### config.mk
export PLATFORM = asap7
export DESIGN_NAME = ifetch_lineq
export DESIGN_NICKNAME = d
export VERILOG_FILES = /design/src/rtl/ifetch_lineq.sv
export SDC_FILE = /design/constraint.sdc
export NUM_CORES = 1
export LEC_CHECK = 0
export BUFFER_PORTS_ARGS = -buffer_cell BUFx2_ASAP7_75t_R
export CORE_UTILIZATION = 50
export CORNER = TC
export CTS_BUF_LIST = BUFx16f_ASAP7_75t_R
export DETAILED_ROUTE_END_ITERATION = 6
export PLACE_DENSITY_LB_ADDON = 0.12
export SLEW_MARGIN = 20
export SYNTH_ARGS = -nofsm -noshare
export SYNTH_HDL_FRONTEND = slang
export SYNTH_SLANG_ARGS = --single-unit
### constraint.sdc
# times in ps, capacitances in fF
create_clock -name clk -period 631 [get_ports clk]
set_clock_uncertainty 15 [all_clocks]
set_input_delay 31.55 -clock clk [delete_from_list [all_inputs] [get_ports clk]]
set_output_delay 31.55 -clock clk [all_outputs]
set_load 2 [all_outputs]
### src/rtl/ifetch_lineq.sv
// Instruction fetch front end: prefetches 64-bit lines into a two-entry line
// queue and presents one aligned RV32/RVC instruction per cycle to decode.
module ifetch_lineq #(
    parameter logic [31:0] RESET_PC = 32'h0000_0000,
    parameter int          QDEPTH   = 2
) (
    input  logic        clk,
    input  logic        rst_n,
    input  logic        redirect,
    input  logic [31:0] redirect_pc,
    input  logic        dec_ready,
    input  logic        lr_isram_cs,
    output logic        isram_cs,
    output logic [28:0] isram_addr,
    input  logic [63:0] isram_rdata,
    output logic        fe_valid,
    output logic [31:0] fe_pc,
    output logic [31:0] fe_instr,
    output logic        fe_isrv16
);

    localparam logic [2:0] QD = 3'(QDEPTH);

    logic [31:0] pc_q, pc_d;
    logic [28:0] req_line_q, req_line_d;
    logic [63:0] dat0_q, dat0_d, dat1_q, dat1_d;
    logic [28:0] lad0_q, lad0_d, lad1_q, lad1_d;
    logic [1:0]  cnt_q, cnt_d;
    logic        inflight_q, inflight_d;
    logic        kill_q, kill_d;
    logic [28:0] fly_line_q, fly_line_d;

    logic [1:0]  off;
    logic [31:0] ext;
    logic        need_hi;
    logic        consume;
    logic        pop;
    logic        push;
    logic [31:0] pc_step;
    logic [2:0]  occ;

    assign off     = pc_q[2:1];
    assign occ     = {1'b0, cnt_q} + {2'b00, inflight_q};
    assign need_hi = (off == 2'd3) && (dat0_q[49:48] == 2'b11);

    // Pick the 32-bit window at the current halfword; offset 3 straddles into the second line.
    always_comb begin
        ext = dat0_q[31:0];
        case (off)
            2'd0:    ext = dat0_q[31:0];
            2'd1:    ext = dat0_q[47:16];
            2'd2:    ext = dat0_q[63:32];
            default: ext = {dat1_q[15:0], dat0_q[63:48]};
        endcase
    end

    // A straddling 32-bit instruction waits for its upper half; nothing is shown while redirecting.
    assign fe_valid  = !redirect && (cnt_q != 2'd0) && (!need_hi || cnt_q == 2'd2);
    assign fe_instr  = fe_valid ? ext : 32'h0;
    assign fe_isrv16 = fe_valid && (ext[1:0] != 2'b11);
    assign fe_pc     = pc_q;

    // Never let queued plus outstanding lines exceed the queue, so a response always has a slot.
    assign isram_cs   = rst_n && !lr_isram_cs && !redirect && (occ < QD);
    assign isram_addr = req_line_q;

    assign consume = fe_valid && dec_ready;
    assign pc_step = pc_q + (fe_isrv16 ? 32'd2 : 32'd4);
    assign pop     = consume && (pc_step[31:3] != lad0_q);
    assign push    = inflight_q && !kill_q && !redirect;

    // Next state: redirect flushes everything; otherwise consume/pop then append the returning line.
    always_comb begin
        pc_d       = pc_q;
        req_line_d = req_line_q;
        dat0_d     = dat0_q;
        dat1_d     = dat1_q;
        lad0_d     = lad0_q;
        lad1_d     = lad1_q;
        cnt_d      = cnt_q;
        inflight_d = isram_cs;
        kill_d     = 1'b0;
        fly_line_d = fly_line_q;
        if (isram_cs) begin
            req_line_d = req_line_q + 29'd1;
            fly_line_d = req_line_q;
        end
        if (redirect) begin
            pc_d       = redirect_pc & ~32'h1;
            req_line_d = redirect_pc[31:3];
            cnt_d      = 2'd0;
            kill_d     = inflight_q;
        end else begin
            if (consume) pc_d = pc_step;
            if (pop) begin
                dat0_d = dat1_q;
                lad0_d = lad1_q;
                cnt_d  = cnt_q - 2'd1;
            end
            if (push) begin
                if (cnt_d == 2'd0) begin
                    dat0_d = isram_rdata;
                    lad0_d = fly_line_q;
                end else begin
                    dat1_d = isram_rdata;
                    lad1_d = fly_line_q;
                end
                cnt_d = cnt_d + 2'd1;
            end
        end
    end

    // State registers; reset drops all buffered and outstanding lines.
    always_ff @(posedge clk or negedge rst_n) begin
        if (!rst_n) begin
            pc_q       <= RESET_PC;
            req_line_q <= RESET_PC[31:3];
            dat0_q     <= 64'h0;
            dat1_q     <= 64'h0;
            lad0_q     <= 29'h0;
            lad1_q     <= 29'h0;
            cnt_q      <= 2'd0;
            inflight_q <= 1'b0;
            kill_q     <= 1'b0;
            fly_line_q <= 29'h0;
        end else begin
            pc_q       <= pc_d;
            req_line_q <= req_line_d;
            dat0_q     <= dat0_d;
            dat1_q     <= dat1_d;
            lad0_q     <= lad0_d;
            lad1_q     <= lad1_d;
            cnt_q      <= cnt_d;
            inflight_q <= inflight_d;
            kill_q     <= kill_d;
            fly_line_q <= fly_line_d;
        end
    end

endmodule
== Word-level counts from Yosys, hierarchy flattened ==
Index checks and enable logic that the tools add are counted.

* Register bits after elaboration: 280
* Input port bits: 101
* Output and inout port bits: 96
* Logic and storage cells: 65

* $add $sub $neg: 5
* Magnitude comparators: 1
* Equal/unequal tests: 7
* Multiplexer cells: 18
* Bitwise logic cells: 2
* Reduce and logical (&&, ||, !) cells: 22

{| class="wikitable"
|+ Operator list
! operator !! count
|-
| $mux W64 || 3
|-
| $mux W29 || 5
|-
| $mux W32 || 3
|-
| $pmux W32 S3 || 1
|-
| $add A32 B3 Y32 || 1
|-
| $add A29 B1 Y29 const B || 1
|-
| $ne A29 B29 Y1 || 1
|-
| $logic_and A1 B1 Y1 || 11
|-
| $eq A2 B2 Y1 const B || 4
|-
| $mux W2 || 4
|-
| $reduce_bool A2 Y1 || 3
|-
| $logic_not A1 Y1 || 4
|-
| $logic_not A2 Y1 || 2
|-
| $add A2 B1 Y3 || 1
|-
| $lt A3 B2 Y1 const B || 1
|-
| $mux W3 || 1
|-
| $reduce_and A3 Y1 || 1
|-
| $add A2 B1 Y2 const B || 1
|-
| $eq A2 B1 Y1 const B || 1
|-
| $ne A2 B2 Y1 const B || 1
|-
| $not A1 Y1 || 2
|-
| $sub A2 B1 Y2 const B || 1
|-
| $logic_or A1 B1 Y1 || 1
|-
| $mux W1 || 1
|}

== Depth between registers and ports, before layout ==
Gate-level depths: netlist (run 1).

* Depth in word-level cells: 15
* Depth in mapped cells: 15
* Depth with buffers taken out: 10

== Worst setup path after synthesis (run 1) ==
OpenSTA, ideal clock, no wires.

* Kind: reg-to-reg
* Start point: reg pc_q[8], in the netlist fe_pc[8]
* End point: reg dat0_q[0]
* Setup time: 18.9 ps
* Arrival time: 549.7 ps
* Data required time: 597.1 ps
* Path slack: 47.4 ps
* Stages on the path, launching flop included: 14
* Path buffers: 3
* Period minus slack after synthesis: 583.6 ps
* Cell sequence: DFFASRHQNx1 OR3x1 BUFx2 OR5x1 OR3x1 XOR2x2 AND5x1 AND5x1 AND5x1 OR5x1 BUFx3 BUFx2 AO21x1 OA21x2

* Word-level cells in the longest chain between the ends: 8
* Elaborated cells on any way between the ends: 9
* Those cells by class: 1 x add/sub; 1 x eq/ne; 5 x mux; 2 x reduce/logical

{| class="wikitable"
|+ RTL lines
! element !! line !! RTL
|-
| from (decl) || 24 || <nowiki>logic [31:0] pc_q, pc_d;</nowiki>
|-
| from (signal assigned) || 127 || <nowiki>pc_q <= pc_d;</nowiki>
|-
| $add A32 B3 Y32 (*) || 68 || <nowiki>assign pc_step = pc_q + (fe_isrv16 ? 32'd2 : 32'd4);</nowiki>
|-
| $ne A29 B29 Y1 (*) || 69 || <nowiki>assign pop = consume && (pc_step[31:3] != lad0_q);</nowiki>
|-
| $logic_and A1 B1 Y1 (*) || 69 ||
|-
| $mux W2 || 95 || <nowiki>if (pop) begin</nowiki>
|-
| $mux W2 || 88 || <nowiki>if (redirect) begin</nowiki>
|-
| $logic_not A2 Y1 || 101 || <nowiki>if (cnt_d == 2'd0) begin</nowiki>
|-
| $mux W64 || 101 ||
|-
| $mux W64 (*) || 100 || <nowiki>if (push) begin</nowiki>
|-
| to (signal assigned) || 129 || <nowiki>dat0_q <= dat0_d;</nowiki>
|-
| to (decl) || 26 || <nowiki>logic [63:0] dat0_q, dat0_d, dat1_q, dat1_d;</nowiki>
|}

Every way passes the cells marked *; elsewhere a longest branch is shown, timed or not. The select of a mux whose other input is x is not followed.
A chain may end at the register's enable or synchronous reset.

== Worst setup path after layout (run 1) ==
* Start point: reg pc_q[16], in the netlist fe_pc[16]
* End point: reg dat1_q[8]

* Word-level cells in the longest chain between the ends: 8

{| class="wikitable"
|+ RTL lines
! element !! line !! RTL
|-
| $add A32 B3 Y32 || 68 ||
|-
| $ne A29 B29 Y1 || 69 ||
|-
| $logic_and A1 B1 Y1 || 69 ||
|-
| $mux W2 || 95 ||
|-
| $mux W2 || 88 ||
|-
| $logic_not A2 Y1 || 101 ||
|-
| $not A1 Y1 (no line) || - ||
|-
| $reduce_and A3 Y1 (no line) || - ||
|-
| to (signal assigned) || 130 || <nowiki>dat1_q <= dat1_d;</nowiki>
|-
| to (decl) || 26 ||
|}

No other way between the ends. The select of a mux whose other input is x is not followed.

==> impl_metrics.env, run 1 <==
export IMPL_core_area_um2=621
export IMPL_syn_area_per_cell_um2=0.134
export IMPL_chipWidth_um=27.0
export IMPL_dpl_cell_count=2827
export IMPL_comb_power_share_pct=39.8
export IMPL_die_height_um=27.0
export IMPL_switching_share_pct=36.3
export IMPL_layout_drive_gt1_share_pct=36.7
export IMPL_fmax_ghz=1.52
export IMPL_cap_violations=0
export IMPL_r2r_slack_ps=-25
export IMPL_worstSetupPathType="reg -> reg"
export IMPL_cts_sinks=279
export IMPL_maxSlewViolCount=0
export IMPL_path_clk_slew_ps=16
export IMPL_via_per_inst=8.69
export IMPL_drtAntennaViolNets=0
export IMPL_cp_max_fo=73
export IMPL_synth_flop_cell="DFFASRHQNx1"
export IMPL_nNetsFinal=2969
export IMPL_power_switching_w=0.000648
export IMPL_seqPwrFrac_pct=36.7
export IMPL_required_ps=670
export IMPL_drt_iter0_drc=794
export IMPL_grt_usage_pct=14.4
export IMPL_grt_max_degree=209
export IMPL_cts_buffers=18
export IMPL_period_minus_slack_ps=656
export IMPL_finalHoldViolations=0
export IMPL_p_leak_nw=269
export IMPL_cts_tree="done"
export IMPL_violations="setup timing"
export IMPL_async_reset_ff_share_pct=100
export IMPL_initial_core_util_pct=50.5
export IMPL_die_area_um2=731
export IMPL_grt_setup_unrepaired="no"
export IMPL_diodes=0
export IMPL_fin_ws_ps=-24.8
export IMPL_drt_pre_antenna_iters=4
export IMPL_status="finished, violations left"
export IMPL_grt_pass1_vias=23700
export IMPL_yosysWarningCount=1
export IMPL_gp_congestion=0.599
export IMPL_io_buffers=194
export IMPL_wl_per_cell_um=2.97
export IMPL_setup_violations=19
export IMPL_root_buffer="BUFx16f"
export IMPL_synth_area_um2=314
export IMPL_powerDensity_mw_per_mm2=4990
export IMPL_rows=92
export IMPL_overflow=0
export IMPL_vias=26600
export IMPL_critical_path_endpoint_type="flop"
export IMPL_h_tree_depth=1
export IMPL_grt_pass1_wl_um=13500
export IMPL_hold_class="in -> reg"
export IMPL_syn_inst=2343
export IMPL_critPathArrivalTime_ps=695
export IMPL_maxSlewHeadroom_pct=13.2
export IMPL_synth_yosys_seq_area_share_pct=33.7
export IMPL_p_int_w=0.00114
export IMPL_synth_cell_type_count=46
export IMPL_hold_ws_ps=7.47
export IMPL_pwr_share_clk_pct=23.5
export IMPL_area_delta_synth_final_pct=13.9
export IMPL_finalWirelength_um=9100
export IMPL_place_ws_ps=16.8
export IMPL_drc=0
export IMPL_period_share_pct=104
export IMPL_ir_drop_mv=2.58
export IMPL_final_instance_count_excl_fill=3064
export IMPL_critPathLaunchType="flop"
export IMPL_ys_seq_elements=279
export IMPL_num_io_pins=197
export IMPL_clock_latency_ps=74
export IMPL_cts_buffer_depth=3
export IMPL_dpl_hpwl_um=5630
export IMPL_worst_slew_pin_slew_ps=278
==> power by group through the flow <==
stage | sequential [W] | clock [W] | combinational [W]
finish | 0.000655 | 0.000419 | 0.000709
global route | 0.000660 | 0.000436 | 0.000737
CTS | 0.000655 | 0.000420 | 0.000701
detailed placement | 0.000663 | 0 | 0.000677
global placement | 0.000663 | 0 | 0.000669
floorplan | 0.000643 | 0 | 0.000562
==> registers in the layout (all words and copies together) (netlist names) <==
register	count
cnt_q	2
dat0_q	64
dat1_q	64
fe_pc	31
fly_line_q	29
inflight_q	1
isram_addr	29
kill_q	1
lad0_q	29
lad1_q	29
==> cell type report <==
class / instances / area (um2)
clock buffers: 19 / 6.09
clock inverters: 13 / 0.802
fillers: 3337 / 264
inverters: 259 / 11.4
multi-input cells: 1558 / 177
flip-flops and latches: 279 / 106
well taps: 184 / 5.37
tie cells: 280 / 12.2
repair buffers: 472 / 38.7
==> placed cells by master (no fill, tap or decap), types with 90 or more instances in the layout <==
master and count:
TIEHIx1 279, OR3x1 173, OA21x2 214, NAND2x1 90
AO21x1 216, BUFx2 391, INVx1 257, OR4x1 212
DFFASRHQNx1 279, AO211x2 95
==> critical path: stages, from the launching register on <==
cell and delay, ps:
DFFASRHQNx1 63, OR4x2 60, OR4x1 48, OR3x2 55
OR3x1 48, AND3x1 24, OR4x1 39, OR5x1 59
NAND2x2 38, BUFx24 37, AO211x2 54, AND4x1 31
==> through the flow <==
step	TNS (ps)	cell area, um2	util (%)	total power, W
after CTS	0	356	57.3	0.00178
after detailed placement	0	334	53.8	0.00134
after global routing	0	357	57.5	0.00183
after floorplan	0	326	-	0.00120
final	-256	357	57.5	0.00178
after global placement	0	334	53.8	0.00133
==> path summary, 6_finish.rpt <==
path                                                 start  cells after the start                          to
max in group asynchronous                            rst_n                      9      dat1_q[26]$_DFFE_PN0P_
worst max register to register       fe_pc[16]$_DFFE_PN0P_                     11       dat1_q[8]$_DFFE_PN0P_
worst min-delay path                       redirect_pc[21]                      4       fe_pc[21]$_DFFE_PN0P_
worst min register to register  fly_line_q[15]$_DFFE_PN0P_                      1  fly_line_q[15]$_DFFE_PN0P_
worst max-delay path                 fe_pc[16]$_DFFE_PN0P_                     11       dat1_q[8]$_DFFE_PN0P_
min in group asynchronous                            rst_n                      5        fe_pc[8]$_DFFE_PN0P_
==> timing repair <==
| item | 4_1_cts | 5_1_grt |
|---|---|---|
| hold buffers | 198 | 0 |
| setup endpoints to repair | 0 | 66 |
| hold endpoints to repair | 219 | 0 |
| resized for setup | 0 | 5 |
| setup buffers | 0 | 4 |
==> cell families after synthesis <==
logic type,share of synthesized area [%]
XOR/XNOR,2.10
AO/OA/AOI/OAI,29.5
AND/OR/NAND/NOR,24.8
flip-flops,33.7
other,0.0279
buffers and inverters,9.88
==> routing by layer <==
layer  part of all wire (%)  routed length (um)  track usage, %  up-vias
M2                       34                3110            33.8    15000
M4                       12                1110            3.14      168
M1                        -                   -               -     9328
M5                      2.3                 213            2.30        0
M6                        0                   0               0        0
M7                        0                   0               0        -
M3                       51                4660            30.7     2110
==> Yosys cell counts, types with 16 or more instances <==
cell	count	area, um2
BUFx2	211	15.4
XNOR2x2	26	4.17
AOI21x1	58	6.77
NAND2x1	90	7.87
AO21x1	216	18.9
AND3x1	72	6.30
AND5x2	28	8.16
NOR2x1	23	2.01
OAI21x1	38	4.43
AND4x1	52	5.31
AO222x2	16	2.80
OA21x2	214	21.8
OR4x1	214	21.8
OR3x1	175	15.3
DFFASRHQNx1	279	106
AO32x1	26	3.03
OR2x2	19	1.66
INVx1	258	11.3
AND4x2	20	2.33
AO211x2	95	22.2
AND2x2	40	3.50
OA211x2	66	7.70
No activity file was read; power rests on OpenSTA's default activity.
==> run 2, diff against run 1 <==
--- a/config.mk
+++ b/config.mk
@@ -10,7 +10,7 @@
 export CORNER = TC
 export CTS_BUF_LIST = BUFx16f_ASAP7_75t_R
 export DETAILED_ROUTE_END_ITERATION = 6
-export PLACE_DENSITY_LB_ADDON = 0.12
+export PLACE_DENSITY = 0.76
 export SLEW_MARGIN = 20
 export SYNTH_ARGS = -nofsm -noshare
 export SYNTH_HDL_FRONTEND = slang
==> run 2 against run 1 <==
Compared with the run above:
- critical path type unchanged
- count of clock-buffer cells in the layout unchanged
- final cell count up 0.16%
- register-to-register slack better by 9 ps
- the run still ends with setup timing unresolved
- largest cell class unchanged
==> impl_metrics.env, run 2 (synthesis results as in run 1) <==
export IMPL_period_share_pct=102
export IMPL_grt_setup_unrepaired="yes"
export IMPL_critical_path_max_stage_delay_ps=63
export IMPL_p_leak_nw=271
export IMPL_cp_max_fo=78
export IMPL_final_design_area_no_fill_um2=358
export IMPL_path_clk_slew_ps=17
export IMPL_root_buffer="BUFx16f"
export IMPL_required_ps=671
export IMPL_chipWidth_um=27.0
export IMPL_num_io_pins=197
export IMPL_cp_slowest_cell="OR5x1"
export IMPL_ir_drop_mv=2.40
export IMPL_gp_congestion=0.601
export IMPL_die_area_um2=731
export IMPL_nNetsFinal=2975
export IMPL_final_common_cell="BUFx2"
export IMPL_grt_max_degree=186
export IMPL_layout_drive_gt1_share_pct=36.7
export IMPL_p_int_w=0.00113
export IMPL_critPathArrivalTime_ps=687
export IMPL_utilization_pct=57.6
export IMPL_path_buf_inv=2
export IMPL_dpl_hpwl_um=5490
export IMPL_layout_common_cells="BUFx2, DFFASRHQNx1, TIEHIx1, INVx1, AO21x1"
export IMPL_cap_violations=0
export IMPL_worstPathCellList="OR4x2 > OR4x1 > OR3x1 > BUFx3 > OA21x2 > OA211x2 > AO211x2 > OR5x1 > NAND2x2 > BUFx24 > AO211x2 > AND4x2"
export IMPL_switching_share_pct=36.3
export IMPL_finalWirelength_um=8800
export IMPL_cts_buffers=18
export IMPL_cts_buffer_depth=3
export IMPL_overflow=0
export IMPL_setup_violations=17
export IMPL_seqPwrFrac_pct=36.7
export IMPL_violations="setup timing"
export IMPL_via_per_inst=8.76
export IMPL_power_switching_w=0.000646
export IMPL_drc=0
export IMPL_place_area_um2=334
export IMPL_fin_ws_ps=-15.3
export IMPL_top_layer="M7"
export IMPL_wl_m4_um=1380
export IMPL_drtAntennaViolNets=0
export IMPL_pwr_share_clk_pct=23.5
export IMPL_grt_pass1_wl_um=13200
export IMPL_wl_m2_um=2690
export IMPL_cts_sinks=279
export IMPL_drt_iter0_drc=883
export IMPL_powerDensity_mw_per_mm2=4980
export IMPL_maxSlewHeadroom_pct=15.6
export IMPL_status="finished, violations left"
export IMPL_drt_pre_antenna_iters=4
export IMPL_critical_path_endpoint_type="flop"
export IMPL_area_delta_synth_final_pct=14.1
export IMPL_vias=26900
export IMPL_period_minus_slack_ps=646
export IMPL_core_area_um2=621
export IMPL_worst_slew_pin_slew_ps=270
export IMPL_comb_power_share_pct=39.8
export IMPL_fmax_ghz=1.55
export IMPL_io_buffers=194
export IMPL_initial_core_util_pct=50.5
export IMPL_maxSlewViolCount=0
export IMPL_path_common_cell="AO211x2"
export IMPL_clock_latency_ps=75
export IMPL_worstSetupPathType="reg -> reg"
export IMPL_path_delay_family="simple AND/OR/NAND/NOR gates"
export IMPL_grt_usage_pct=13.9
export IMPL_finalSetupTns_ps=-168
export IMPL_hold_class="in -> reg"
export IMPL_critPathLaunchType="flop"
export IMPL_die_height_um=27.0
export IMPL_fill_cells=3014
export IMPL_wl_m3_um=4460
export IMPL_rows=92
export IMPL_cts_tree="done"
export IMPL_grt_pass1_vias=23900
export IMPL_h_tree_depth=1
export IMPL_wl_per_cell_um=2.87
export IMPL_finalHoldViolations=0
export IMPL_diodes=0
[run 2: cell types whose count changed in the layout (fill, tap and decap cells not counted), sizes merged]
cell	delta
BUF	+6
INV	-1
[run 2: worst paths after layout]
kind                                           startpoint                         end  slack [ps]  depth (start not counted)
worst max-delay path                fe_pc[17]$_DFFE_PN0P_      dat1_q[36]$_DFFE_PN0P_         -15                         12
worst min-delay path                      redirect_pc[21]  isram_addr[18]$_DFFE_PN0P_           7                          4
worst max register to register      fe_pc[17]$_DFFE_PN0P_      dat1_q[36]$_DFFE_PN0P_         -15                         12
worst min register to register  fly_line_q[8]$_DFFE_PN0P_   fly_line_q[8]$_DFFE_PN0P_          48                          1
max in group asynchronous                           rst_n      dat0_q[15]$_DFFE_PN0P_         386                          5
min in group asynchronous                           rst_n   isram_addr[6]$_DFFE_PN0P_          10                          4
[run 2: metrics by stage]
step	total power, W	hold WS, ps	cells	setup WS (ps)
floorplan	0.00120	-4.61	2621	47.4
global placement	0.00132	30.0	2829	28.9
detailed placement	0.00133	29.8	2829	22.6
CTS	0.00177	0.342	3059	5.28
global route	0.00182	1.87	3069	-6.56
finish	0.00178	6.64	3069	-15.3
[run 2: routing by layer]
layer / vias to the layer above / track usage (%)
M4: 216 / 3.47
M5: 2 / 2.69
M2: 14700 / 31.7
M7: - / 0.153
M6: 2 / 0
M3: 2644 / 29.7
M1: 9340 / -
[run 2: layout make-up]
type | count | area (um2) | share of cell area [%]
Clock inverter | 12 | 0.773 | 0.216
Inverter | 259 | 11.5 | 3.21
Tap cell | 184 | 5.37 | 1.50
Clock buffer | 19 | 6.09 | 1.70
Multi-Input combinational cell | 1558 | 177 | 49.4
Sequential cell | 279 | 106 | 29.6
Tie cell | 280 | 12.2 | 3.42
Timing Repair Buffer | 478 | 39.1 | 10.9
[run 2: tightest hold or removal path: stages]
cell     delay, ps
BUFx2           15
BUFx2           17
BUFx2           19
AO221x1         27
[run 2: what timing repair did]
item,in CTS,in global routing
pin swaps,0,13
gates resized for setup,1,7
endpoints found under the setup margin,1,27
setup buffers,0,4
hold endpoints to repair,244,16
hold buffers,199,1
[run 2: power by group through the flow]
stage	Clock, W	Combinational, W	Sequential, W
finish	0.000418	0.000708	0.000654
global route	0.000432	0.000733	0.000658
global placement	0	0.000662	0.000660
detailed placement	0	0.000672	0.000661
CTS	0.000417	0.000696	0.000652
floorplan	0	0.000562	0.000643
